--- config.mk ---
export PLATFORM = ihp-sg13g2
export DESIGN_NAME = mem_stage
export DESIGN_NICKNAME = d
export VERILOG_FILES = /design/src/rtl/mem_stage_pkg.sv /design/src/rtl/mem_stage_fsm.sv /design/src/rtl/mem_stage.sv
export SDC_FILE = /design/constraint.sdc
export NUM_CORES = 1
export LEC_CHECK = 0
export BUFFER_PORTS_ARGS = -buffer_cell sg13g2_buf_2
export CELL_PAD_IN_SITES_DETAIL_PLACEMENT = 0
export CELL_PAD_IN_SITES_GLOBAL_PLACEMENT = 2
export CORE_ASPECT_RATIO = 1.5
export CORE_UTILIZATION = 34
export DETAILED_ROUTE_END_ITERATION = 10
export GPL_TIMING_DRIVEN = 0
export PLACE_DENSITY_LB_ADDON = 0.1
export SYNTH_ARGS = -nofsm -noshare
export SYNTH_HDL_FRONTEND = slang
export SYNTH_SLANG_ARGS = --single-unit
--- constraint.sdc ---
create_clock -name clk -period 2.7 [get_ports clk]
set_clock_uncertainty 0.15 [all_clocks]
set_input_delay 0.135 -clock clk [delete_from_list [all_inputs] [get_ports clk]]
set_output_delay 0.135 -clock clk [all_outputs]
set_load 0.01 [all_outputs]
--- src/rtl/mem_stage_pkg.sv ---
// rtl/mem_stage_pkg.sv - shared encodings and widths for the memory-access stage
package mem_stage_pkg;

   localparam int DATA_W = 32;
   localparam int RIDX_W = 5;

   typedef enum logic [1:0] {
      MEM_NONE = 2'b00,
      MEM_LD   = 2'b01,
      MEM_ST   = 2'b10,
      MEM_RSV  = 2'b11
   } mem_op_e;

   typedef enum logic {
      IDLE = 1'b0,
      WAIT = 1'b1
   } state_e;

endpackage

--- src/rtl/mem_stage_fsm.sv ---
// rtl/mem_stage_fsm.sv - transaction state, request/stall generation and ack handling
module mem_stage_fsm
   import mem_stage_pkg::*;
(
   input  logic clk,
   input  logic rst,
   input  logic start,
   input  logic mem_ack,
   output logic stall,
   output logic mem_req,
   output logic done
);

   state_e state;

   always_ff @(posedge clk or posedge rst) begin
      if (rst) begin
         state   <= IDLE;
         stall   <= 1'b0;
         mem_req <= 1'b0;
      end else begin
         case (state)
            IDLE: begin
               if (start) begin
                  state   <= WAIT;
                  stall   <= 1'b1;
                  mem_req <= 1'b1;
               end
            end
            WAIT: begin
               if (mem_ack) begin
                  state   <= IDLE;
                  stall   <= 1'b0;
                  mem_req <= 1'b0;
               end
            end
            default: begin
               state   <= IDLE;
               stall   <= 1'b0;
               mem_req <= 1'b0;
            end
         endcase
      end
   end

   // An ack outside WAIT belongs to no request and is dropped here.
   assign done = (state == WAIT) && mem_ack;

endmodule

--- src/rtl/mem_stage.sv ---
// rtl/mem_stage.sv - memory-access stage: word load/store over req/ack, registered writeback bundle
module mem_stage #(
   parameter int ADDR_W = 32,
   parameter int DATA_W = 32,
   parameter int RIDX_W = 5
) (
   input  logic              clk,
   input  logic              rst,
   input  logic              in_valid,
   input  logic [1:0]        in_mem_op,
   input  logic [DATA_W-1:0] in_result_I,
   input  logic              in_result_P,
   input  logic [DATA_W-1:0] in_wdata,
   input  logic [RIDX_W-1:0] in_dst,
   input  logic              in_wb_I,
   input  logic              in_wb_P,
   output logic              stall,
   output logic              mem_req,
   output logic              mem_we,
   output logic [ADDR_W-1:0] mem_addr,
   output logic [DATA_W-1:0] mem_wdata,
   input  logic              mem_ack,
   input  logic [DATA_W-1:0] mem_rdata,
   output logic              out_valid,
   output logic [DATA_W-1:0] out_data,
   output logic              out_p,
   output logic [RIDX_W-1:0] out_dst,
   output logic              out_wb_I,
   output logic              out_wb_P,
   output logic              out_fault
);

   import mem_stage_pkg::*;

   logic accept, start, done, misal, is_mem, is_fault;

   logic [DATA_W-1:0] hold_res;
   logic [RIDX_W-1:0] hold_dst;
   logic              hold_p, hold_ld, hold_wbi, hold_wbp;

   assign accept   = in_valid && !stall;
   assign misal    = (in_result_I[1:0] != 2'b00);
   assign is_mem   = (in_mem_op == MEM_LD) || (in_mem_op == MEM_ST);
   assign is_fault = (in_mem_op == MEM_RSV) || (is_mem && misal);
   assign start    = accept && is_mem && !misal;

   mem_stage_fsm u_fsm (
      .clk     (clk),
      .rst     (rst),
      .start   (start),
      .mem_ack (mem_ack),
      .stall   (stall),
      .mem_req (mem_req),
      .done    (done)
   );

   always_ff @(posedge clk or posedge rst) begin
      if (rst) begin
         mem_we    <= 1'b0;
         mem_addr  <= '0;
         mem_wdata <= '0;
         hold_res  <= '0;
         hold_dst  <= '0;
         hold_p    <= 1'b0;
         hold_ld   <= 1'b0;
         hold_wbi  <= 1'b0;
         hold_wbp  <= 1'b0;
         out_valid <= 1'b0;
         out_data  <= '0;
         out_p     <= 1'b0;
         out_dst   <= '0;
         out_wb_I  <= 1'b0;
         out_wb_P  <= 1'b0;
         out_fault <= 1'b0;
      end else begin
         out_valid <= 1'b0;
         // done and accept are exclusive: accept needs IDLE, done needs WAIT.
         if (done) begin
            out_valid <= 1'b1;
            out_data  <= hold_ld ? mem_rdata : hold_res;
            out_p     <= hold_p;
            out_dst   <= hold_dst;
            out_wb_I  <= hold_ld && hold_wbi;
            out_wb_P  <= hold_ld && hold_wbp;
            out_fault <= 1'b0;
         end else if (start) begin
            mem_we    <= (in_mem_op == MEM_ST);
            mem_addr  <= in_result_I[ADDR_W-1:0];
            mem_wdata <= in_wdata;
            hold_res  <= in_result_I;
            hold_dst  <= in_dst;
            hold_p    <= in_result_P;
            hold_ld   <= (in_mem_op == MEM_LD);
            hold_wbi  <= in_wb_I;
            hold_wbp  <= in_wb_P;
         end else if (accept) begin
            out_valid <= 1'b1;
            out_data  <= in_result_I;
            out_p     <= in_result_P;
            out_dst   <= in_dst;
            out_wb_I  <= in_wb_I && !is_fault;
            out_wb_P  <= in_wb_P && !is_fault;
            out_fault <= is_fault;
         end
      end
   end

endmodule

After elaboration in Yosys (flattened, before gate mapping)
Cells that the tools add are included.

Shift-type cells: 0. $lt $le $gt $ge: 0. Eq/ne operators: 6. Add/sub/neg operators: 0. Reductions and logical operators: 19. Div/mod/pow operators: 0. Muxes and demuxes: 28. Multiply operators: 0. Bitwise operators: 2.

Operators by type and width (number): $mux W32 (4); $mux W1 (19); $mux W5 (3); $logic_and A1 B1 Y1 (9); $reduce_and A2 Y1 (3); $eq A2 B2 Y1 const B (2); $ne A2 B2 Y1 const B (2); $pmux W1 S2 (2); $reduce_bool A2 Y1 (2); $logic_not A1 Y1 (3); $eq A2 B1 Y1 const B (1); $logic_or A1 B1 Y1 (2); $ne A2 B1 Y1 const B (1); $not A1 Y1 (2).

Bits in latches: 0. Register bits after elaboration: 118. Bits of input ports: 110. Output and inout bits: 109. Word-level logic and storage cells: 72. RAM bits: 0. Memories kept: 0. Bits in read-only memories: 0.

Longest topological paths before layout
Gate-level depths: netlist (run 1).

Depth after elaboration: 9. Depth in mapped cells: 6.

Cells and area by module
Synthesis (run 1) repeated with hierarchy kept, for this count alone.

Cells, all modules: 447. Area, all modules: 9702.1 um^2.

Modules (own cells, without submodules): mem_stage (cells each 437, area each 9531.5 um^2, times used 1, seq. area each 5682.7 um^2); mem_stage_fsm (cells each 10, area each 170.6 um^2, times used 1, seq. area each 98.0 um^2).

Worst setup path after synthesis (run 1)
OpenSTA, ideal clock, no wires.

Path type: register -> register. Start: register hold_ld. End: register out_data[5]. Cell stages (with the launch flop): 6. Clock period less this slack: 1.103 ns. Required time: 2.428 ns. Arrival: 0.831 ns. Path slack: 1.597 ns. Setup time: 0.122 ns. Cells stage by stage: dfrbpq_1 buf_2 buf_1 mux2_1 a22oi_1 o21ai_1.

Cells in the longest elaborated chain, start to end: 2.

RTL lines: start, declared (line mem_stage.sv:39) `logic hold_p, hold_ld, hold_wbi, hold_wbp;`; start signal, assigned (line mem_stage.sv:93) `hold_ld <= (in_mem_op == MEM_LD);`; $mux W32 (line mem_stage.sv:80) `out_data <= hold_ld ? mem_rdata : hold_res;`; $mux W32 (line mem_stage.sv:78) `if (done) begin`; end signal, assigned (line mem_stage.sv:80); end signal, assigned (line mem_stage.sv:98) `out_data <= in_result_I;`; end, declared (line mem_stage.sv:25) `output logic [DATA_W-1:0] out_data,`.

Every way passes these cells. A chain may end at the register's enable or synchronous reset.

Worst setup path after layout (run 1)
Start: register u_fsm.state. End: register out_data[0].

Cells in the longest elaborated chain, start to end: 3. Elaborated cells between the ends (all ways): 5. Those cells by class: eq/ne (1); mux (1); reduce/logical (3).

RTL lines: start, declared (line mem_stage_fsm.sv:14) `state_e state;`; start signal, assigned (line mem_stage_fsm.sv:18) `state <= IDLE;`; start signal, assigned (line mem_stage_fsm.sv:25) `state <= WAIT;`; start signal, assigned (line mem_stage_fsm.sv:32) `state <= IDLE;`; $logic_and A1 B1 Y1 (*) (line mem_stage_fsm.sv:47) `assign done = (state == WAIT) && mem_ack;`; $ne A2 B1 Y1 (no source line) / $reduce_bool A2 Y1 (equally long branches); $reduce_and A2 Y1 (no source line).

Every way passes the cells marked *; elsewhere a longest branch is shown, timed or not.

==> results of run 1 <==
## what timing repair did
item	4_1_cts	5_1_grt
gates resized for setup	0	0
endpoints found under the setup margin	0	0
hold endpoints to repair	115	0
hold buffers	112	0
## logic make-up after synthesis
group,synth area share
XOR/XNOR,0.00153
AO/OA/AOI/OAI,0.0982
flip-flops,0.611
multiplexers,0.192
buffers and inverters,0.0771
AND/OR/NAND/NOR,0.0203
## placed cells by master (no fill, tap or decap)
cell	Yosys	final
nand2_1	2	2
nor2b_2	1	1
nor3_1	1	1
o21ai_1	40	40
a22oi_1	36	36
dlygate4sd3_1	0	112
nand4_1	1	1
inv_1	40	50
buf_4	4	4
nand2b_1	5	5
nand3_1	1	1
and2_1	4	4
nor2b_1	1	1
mux2_1	100	100
buf_2	5	223
xor2_1	1	1
nor2_1	4	4
buf_16	6	22
buf_8	3	36
a21oi_1	7	7
nor3_2	1	1
dfrbpq_1	118	118
a21o_1	2	2
buf_1	9	53
a221oi_1	6	6
## layer usage
metal   track usage  vias to the layer above  part of all wire
Metal1            -                     2369                 -
Metal2        0.217                     2147              0.54
Metal3        0.134                       45              0.44
Metal4            0                        0             0.018
Metal5            0                        -                 0
## flip-flops by register name, indices dropped and copies added, names as in the netlist
signal	flops
hold_dst	5
hold_ld	1
hold_p	1
hold_res	32
hold_wbi	1
hold_wbp	1
mem_wdata	32
mem_we	1
out_data	32
out_dst	5
out_fault	1
out_p	1
out_valid	1
out_wb_I	1
out_wb_P	1
u_fsm.stall	1
u_fsm.state	1
## stage by stage
step / setup slack [ps] / instances / total power [µW] / cell area [µm²] / utilization
after detailed placement: 703 / 659 / 4740 / 11800 / 0.432
after CTS: 550 / 830 / 7360 / 15100 / 0.556
after floorplan: 185 / 398 / 4040 / 9460 / -
after global routing: 399 / 831 / 7610 / 15100 / 0.557
after global placement: -748 / 616 / 4720 / 11400 / 0.420
final: 577 / 831 / 7310 / 15100 / 0.557
## worst max-delay path: stages (launching register included)
cell and delay (ps):
dfrbpq_1 230, and2_1 110, buf_1 190, buf_1 150, buf_1 230, a221oi_1 70
dlygate4sd3_1 400, a21oi_1 70, dlygate4sd3_1 380
## cell type report
class | instances | area (µm²) | share of cell area
flip-flops and latches | 118 | 5780 | 0.382
repair buffers | 374 | 4130 | 0.272
multi-input cells | 213 | 2950 | 0.195
clock buffers | 49 | 1500 | 0.0993
plain buffers | 27 | 512 | 0.0338
inverters | 40 | 218 | 0.0144
clock inverters | 10 | 54.4 | 0.00359
## final timing paths
check	from	to	slack, ps	cells after the start
min in group clk	hold_res[1]	hold_res[1]	140	1
worst min-delay path	rst	u_fsm.state	50	3
worst max register to register	u_fsm.state	out_data[0]	580	8
worst min register to register	hold_res[1]	hold_res[1]	140	1
max in group asynchronous	rst	hold_res[4]	1770	5
worst max-delay path	u_fsm.state	out_data[0]	580	8
## report_power, final
group,switching (µW),internal [µW]
logic,640,839
registers,215,3160
clock network,695,1760
total,1550,5760
==> results.yml, run 1 <==
grt:
  antenna_found_initial: 0
  overflow: 0
  grt_max_degree: 17
  grt_pass1_wl_um: 39000
  grt_usage: 0.0859
  grt_pass1_vias: 5135
power:
  ir_worst_vdd_mv: 5.52
  p_leak_uw: 0.911
  pwr_density_cell_mw_per_mm2: 483
floorplan:
  initial_core_util: 0.348
  die_x_um: 171
  core_mm2: 0.0272
  tap-cell-count: 0
  rows: 53
  ios: 219
  die-area_mm2: 0.0410
  die_y_um: 239
synthesis:
  synth_fp_nets: 508
  synth.most_common_cell: "dfrbpq_1"
  yosys.area.top_type_share: 0.611
  ys_ff_latch: 118
  synth_top_area_cell: "dfrbpq_1"
  avgSynthCellArea_um2: 23.8
  synth_top_cells_by_count: "dfrbpq_1 (118), mux2_1 (100), inv_1 (40), o21ai_1 (40), a22oi_1 (36)"
  syn_inst: 398
  synthTopCellsByArea: "dfrbpq_1 (61%), mux2_1 (19%), a22oi_1 (4.1%)"
  synth_warnings: 1
  yosys.cell_types.count: 24
  synthesis.area_mm2: 0.00946
  seq_area_frac_synth: 0.611
  synthFlopType: "dfrbpq_1"
clock_network:
  postCtsSetupRepairBufs: 0
  clock_latency_ps: 360
  htree_levels: 5
  cts_tree: "done"
  cts_root_buffer: "buf_8"
  cts_buffers: 49
  cts.clk_slew.worst_paths_ps: 20
  cts_sinks: 118
  cts_buffer_depth: 3
timing:
  rsz0062_at_grt: "false"
  slew_viol_final: 0
  fin_crit_sh: 0.786
  fin_hold_ws_ps: 53.8
  clock.fmax_ghz: 0.471
  setup_violations: 0
  hold_viol: 0
  slew_headroom: 0.827
  setup_tns_ps: 0
  period_needed_ps: 2120
  worst_pin_slew_ps: 433
  drv_fanout: 1
setup_path:
  cp_data_required_time_ps: 2790
  end_kind: "register"
  arrival_ps: 2220
  cp-start-kind: "register"
  cp_max_fo: 8
  crit_type: "register to register"
cells_and_area:
  nets: 933
  areaGrowthSynthToFinish_pct: 60.1
  fill_cells: 1410
  n_antenna_cell: 0
  drive_above_1_share: 0.345
outcome:
  status: "finished with violations"
  violations: "fanout limit"
place:
  place_congestion: 0.555
  portBuffers: 218
  dp_hpwl_um: 19300
run:
  drv_cap: 0
detailed_routing:
  ant_nets: 0
  wl_metal4_um: 472
  first_pass_iters: 4
  wl_metal2_um: 14200
  via_per_inst: 5.49
  initialDrtViolationCount: 224
  vias: 4561
  wl_metal3_um: 11400
  drcViolationCount: 0
  wl_per_cell_um: 31.5
  wirelength_um: 26200
min_path:
  min_path_type: "input pin to async pin"
Power figures use the tool's default switching activity.
==> run 2: changes to the inputs <==
clock period = 2.1 ns   (was 2.7 ns; I/O delays follow)
==> results.yml, run 2 (synthesized netlist as in run 1, its figures left out) <==
grt:
  grt_pass1_wl_um: 39600
  grt_usage: 0.0875
  overflow: 0
  antenna_found_initial: 0
  grt_max_degree: 17
  grt_pass1_vias: 5258
timing:
  slew_headroom: 0.837
  setup_violations: 0
  fin_ws_ps: 160
  period_needed_ps: 1940
  setup_tns_ps: 0
  rsz0062_at_grt: "false"
  hold_viol: 0
  clock.fmax_ghz: 0.515
  drv_fanout: 1
  worst_pin_slew_ps: 408
  slew_viol_final: 0
  fin_crit_sh: 0.924
setup_path:
  end_kind: "register"
  crit_type: "register to register"
  crit_start: "u_fsm.state"
  endpoint: "hold_res[23]"
  cp-start-kind: "register"
  ff2ff_path_depth: 8
  r2r_slack_ps: 160
  crit_path_max_incr_delay_ps: 330
  cp_slowest_cell: "buf_1"
  cp_data_required_time_ps: 2190
  worstReg2RegEnd: "hold_res[23]"
  timing.critical_path.cells: "nand2_1 -> nand4_1 -> buf_4 -> buf_16 -> buf_1 -> buf_16 -> buf_1 -> mux2_1"
  reg2reg_from: "u_fsm.state"
  arrival_ps: 2030
  cp_max_fo: 8
cells_and_area:
  final_cell_mix: "buf_2 (223), dfrbpq_1 (118), dlygate4sd3_1 (112)"
  reg.largest.list: "hold_res x32, mem_wdata x32, out_data x32"
  drive_above_1_share: 0.347
  areaGrowthSynthToFinish_pct: 60.1
  n_antenna_cell: 0
  multiInputGateArea_mm2: 0.00295
  fill_cells: 1433
  nets: 933
  area.sequential_mm2: 0.00578
  layout_commonest_cell: "buf_2"
  stdcell_area_mm2: 0.0151
floorplan:
  die_x_um: 171
  core_mm2: 0.0272
  tap-cell-count: 0
  die-area_mm2: 0.0410
  ios: 219
  initial_core_util: 0.348
  die_y_um: 239
  rows: 53
clock_network:
  cts.clk_slew.worst_paths_ps: 20
  clock_latency_ps: 360
  cts_root_buffer: "buf_8"
  cts_tree: "done"
  postCtsSetupRepairBufs: 0
  htree_levels: 5
  cts_buffer_depth: 3
  cts_resized: 0
  cts_sinks: 118
  cts_buffers: 49
detailed_routing:
  wirelength_um: 26300
  ant_nets: 0
  initialDrtViolationCount: 164
  first_pass_iters: 4
  via_per_inst: 5.46
  vias: 4535
  drcViolationCount: 0
  wl_per_cell_um: 31.7
power:
  p_leak_uw: 0.905
  totalPowerFinal_uw: 9390
  ir_worst_vdd_mv: 6.03
  pwr_density_cell_mw_per_mm2: 620
min_path:
  min_path_type: "input pin to async pin"
place:
  portBuffers: 218
  dp_slack_ps: 142
  place_congestion: 0.584
  placed_area_mm2: 0.0118
  dp_hpwl_um: 19300
run:
  drv_cap: 0
outcome:
  violations: "fanout limit"
  status: "finished with violations"
-- run 2: cell count changes in the layout (fill, tap and decap cells not counted) --
| cell | delta |
|---|---|
| inv_2 | +1 |
| inv_1 | -1 |
-- run 2: layout make-up --
type                    instances  share of cell area
flip-flops and latches        118               0.382
repair buffers                374               0.272
multi-input cells             213               0.195
clock buffers                  49              0.0993
plain buffers                  27              0.0338
inverters                      40              0.0145
clock inverters                10             0.00359
-- run 2: routing by layer --
layer | wire (µm) | GRT usage | up-vias | share of wire
Metal3 | 11700 | 0.139 | 20 | 0.44
Metal1 | - | - | 2372 | -
Metal4 | 146 | 0.000750 | 2 | 0.0055
Metal5 | 7 | 0 | - | 0.00027
Metal2 | 14500 | 0.217 | 2141 | 0.55
-- run 2: worst min path at each step --
stage	from	endpoint	slack [ps]	cells after the start
after floorplan	mem_ack	out_fault	40	1
final	rst	out_data[24]	100	4
after global placement	hold_res[1]	hold_res[1]	130	1
after global routing	rst	out_data[24]	130	4
after CTS	rst	out_data[24]	110	4
after detailed placement	hold_res[0]	hold_res[0]	140	1
-- run 2: what timing repair did --
action	CTS	global route
endpoints found under the setup margin	0	0
hold endpoints to repair	115	0
hold buffers	112	0
-- run 2: power breakdown --
part           internal, µW  switching (µW)
combinational          1060             833
sequential             4060             270
clock                  2270             895
total                  7390            2000
-- run 2: per-stage QoR --
| step | cells | hold slack [ps] | util |
|---|---|---|---|
| 2_1_floorplan | 398 | 36.2 | - |
| 3_3_place_gp | 616 | 127 | 0.420 |
| 3_5_place_dp | 659 | 135 | 0.432 |
| 4_1_cts | 830 | 111 | 0.556 |
| 5_1_grt | 831 | 131 | 0.557 |
| 6_report | 831 | 101 | 0.557 |
-- run 2: worst max-delay path, delay by kind of cell, from the launching register on --
| kind | cells | cell delay (ps) |
|---|---|---|
| multiplexers | 1 | 220 |
| flip-flops | 1 | 240 |
| AND/OR/NAND/NOR | 2 | 240 |
| buffers and inverters | 5 | 970 |
==> run 3: changes to the inputs <==
CORE_MARGIN = 22   (was default)
REMOVE_ABC_BUFFERS = 1   (was default)
==> results.yml, run 3 (synthesized netlist as in run 1, its figures left out) <==
cells_and_area:
  areaGrowthSynthToFinish_pct: 55.8
  layout_commonest_cell: "buf_2"
  final_util: 0.542
  nets: 920
  stdcell_area_mm2: 0.0147
  n_antenna_cell: 0
  final_cell_mix: "buf_2 (220), dfrbpq_1 (118), dlygate4sd3_1 (112)"
  reg.largest.list: "hold_res x32, mem_wdata x32, out_data x32"
  drive_above_1_share: 0.331
timing:
  setup_violations: 0
  setup_tns_ps: 0
  period_needed_ps: 1920
  fin_crit_sh: 0.913
  slew_headroom: 0.878
  worst_pin_slew_ps: 305
  slew_viol_final: 0
  fin_hold_ws_ps: 128
  hold_viol: 0
  clock.fmax_ghz: 0.522
  drv_fanout: 1
  rsz0062_at_grt: "false"
grt:
  overflow: 0
  grt_usage: 0.0828
  grt_pass1_vias: 5098
  grt_pass1_wl_um: 40400
  antenna_found_initial: 0
  grt_max_degree: 17
setup_path:
  crit_buf_inv: 5
  cp_slowest_cell: "dlygate4sd3_1"
  end_kind: "register"
  crit_family: "buffers and inverters"
  cp_max_fo: 8
  reg2reg_from: "u_fsm.state"
  crit_path_max_incr_delay_ps: 400
  cp-start-kind: "input pin"
  ff2ff_path_depth: 7
  cp_data_required_time_ps: 2180
  cp.depth: 9
  arrival_ps: 2000
  crit_type: "input pin to register"
  timing.critical_path.cells: "dlygate4sd3_1 -> buf_2 -> xor2_1 -> a221oi_1 -> buf_1 -> buf_1 -> a22oi_1 -> dlygate4sd3_1 -> o21ai_1"
  r2r_slack_ps: 230
  worstReg2RegEnd: "out_data[1]"
floorplan:
  die-area_mm2: 0.0447
  core_mm2: 0.0272
  tap-cell-count: 0
  die_x_um: 180
  initial_core_util: 0.348
  ios: 219
  die_y_um: 248
  rows: 53
outcome:
  violations: "fanout limit"
  status: "finished with violations"
power:
  totalPowerFinal_uw: 9340
  pwr_density_cell_mw_per_mm2: 634
  p_leak_uw: 0.927
  ir_worst_vdd_mv: 7.50
clock_network:
  clock_latency_ps: 360
  cts_tree: "done"
  cts.clk_slew.worst_paths_ps: 20
  cts_buffers: 49
  postCtsSetupRepairBufs: 0
  cts_root_buffer: "buf_8"
  cts_buffer_depth: 3
  htree_levels: 5
  cts_sinks: 118
detailed_routing:
  drcViolationCount: 0
  wl_metal2_um: 14100
  ant_nets: 0
  via_per_inst: 5.51
  wl_per_cell_um: 33.1
  wl_metal3_um: 12500
  vias: 4509
  initialDrtViolationCount: 223
  first_pass_iters: 4
  wl_metal4_um: 512
  wirelength_um: 27100
run:
  drv_cap: 0
place:
  place_congestion: 0.589
  dp_hpwl_um: 20100
  placed_area_mm2: 0.0113
  portBuffers: 218
min_path:
  min_path_type: "input pin to async pin"
run 3: repair_timing:
| action | CTS | global route |
|---|---|---|
| hold buffers | 112 | 0 |
| setup endpoints to repair | 0 | 1 |
| resized for setup | 0 | 2 |
| endpoints found under the hold margin | 115 | 0 |
run 3: how the worst max path moves through the flow:
stage | start | to | slack [ps]
final | in_mem_op[1] | out_data[22] | 180
after floorplan | u_fsm.stall | hold_ld | -1980
after detailed placement | u_fsm.state | mem_wdata[18] | 240
after global routing | in_mem_op[1] | out_data[22] | 30
after CTS | u_fsm.state | out_data[1] | 50
after global placement | in_result_I[0] | hold_ld | -3780
run 3: worst min-delay path: cells and delay by family:
family	cells	cell delay [ps]
buffers and inverters	4	400
run 3: metrics by stage:
stage / worst slack (ps) / std cells
detailed placement: 239 / 647
floorplan: -1980 / 371
global placement: -3780 / 589
global route: 34.7 / 818
finish: 183 / 818
CTS: 51.9 / 818
run 3: cell type report:
class	count	area (µm²)
Clock buffer	49	1500
Inverter	40	218
Sequential cell	118	5780
Multi-Input combinational cell	213	2950
Fill cell	1440	12500
Clock inverter	10	54.4
Timing Repair Buffer	388	4230
run 3: where the power goes:
part / switching [µW] / internal (µW)
Sequential: 274 / 4060
Combinational: 825 / 1030
Clock: 890 / 2270
Total: 1990 / 7350
run 3: metal layers:
metal | up-vias | GRT usage | part of all wire
Metal1 | 2341 | - | -
Metal2 | 2094 | 0.207 | 0.52
Metal3 | 74 | 0.133 | 0.46
Metal4 | 0 | 0 | 0.019
Metal5 | - | 0 | 0
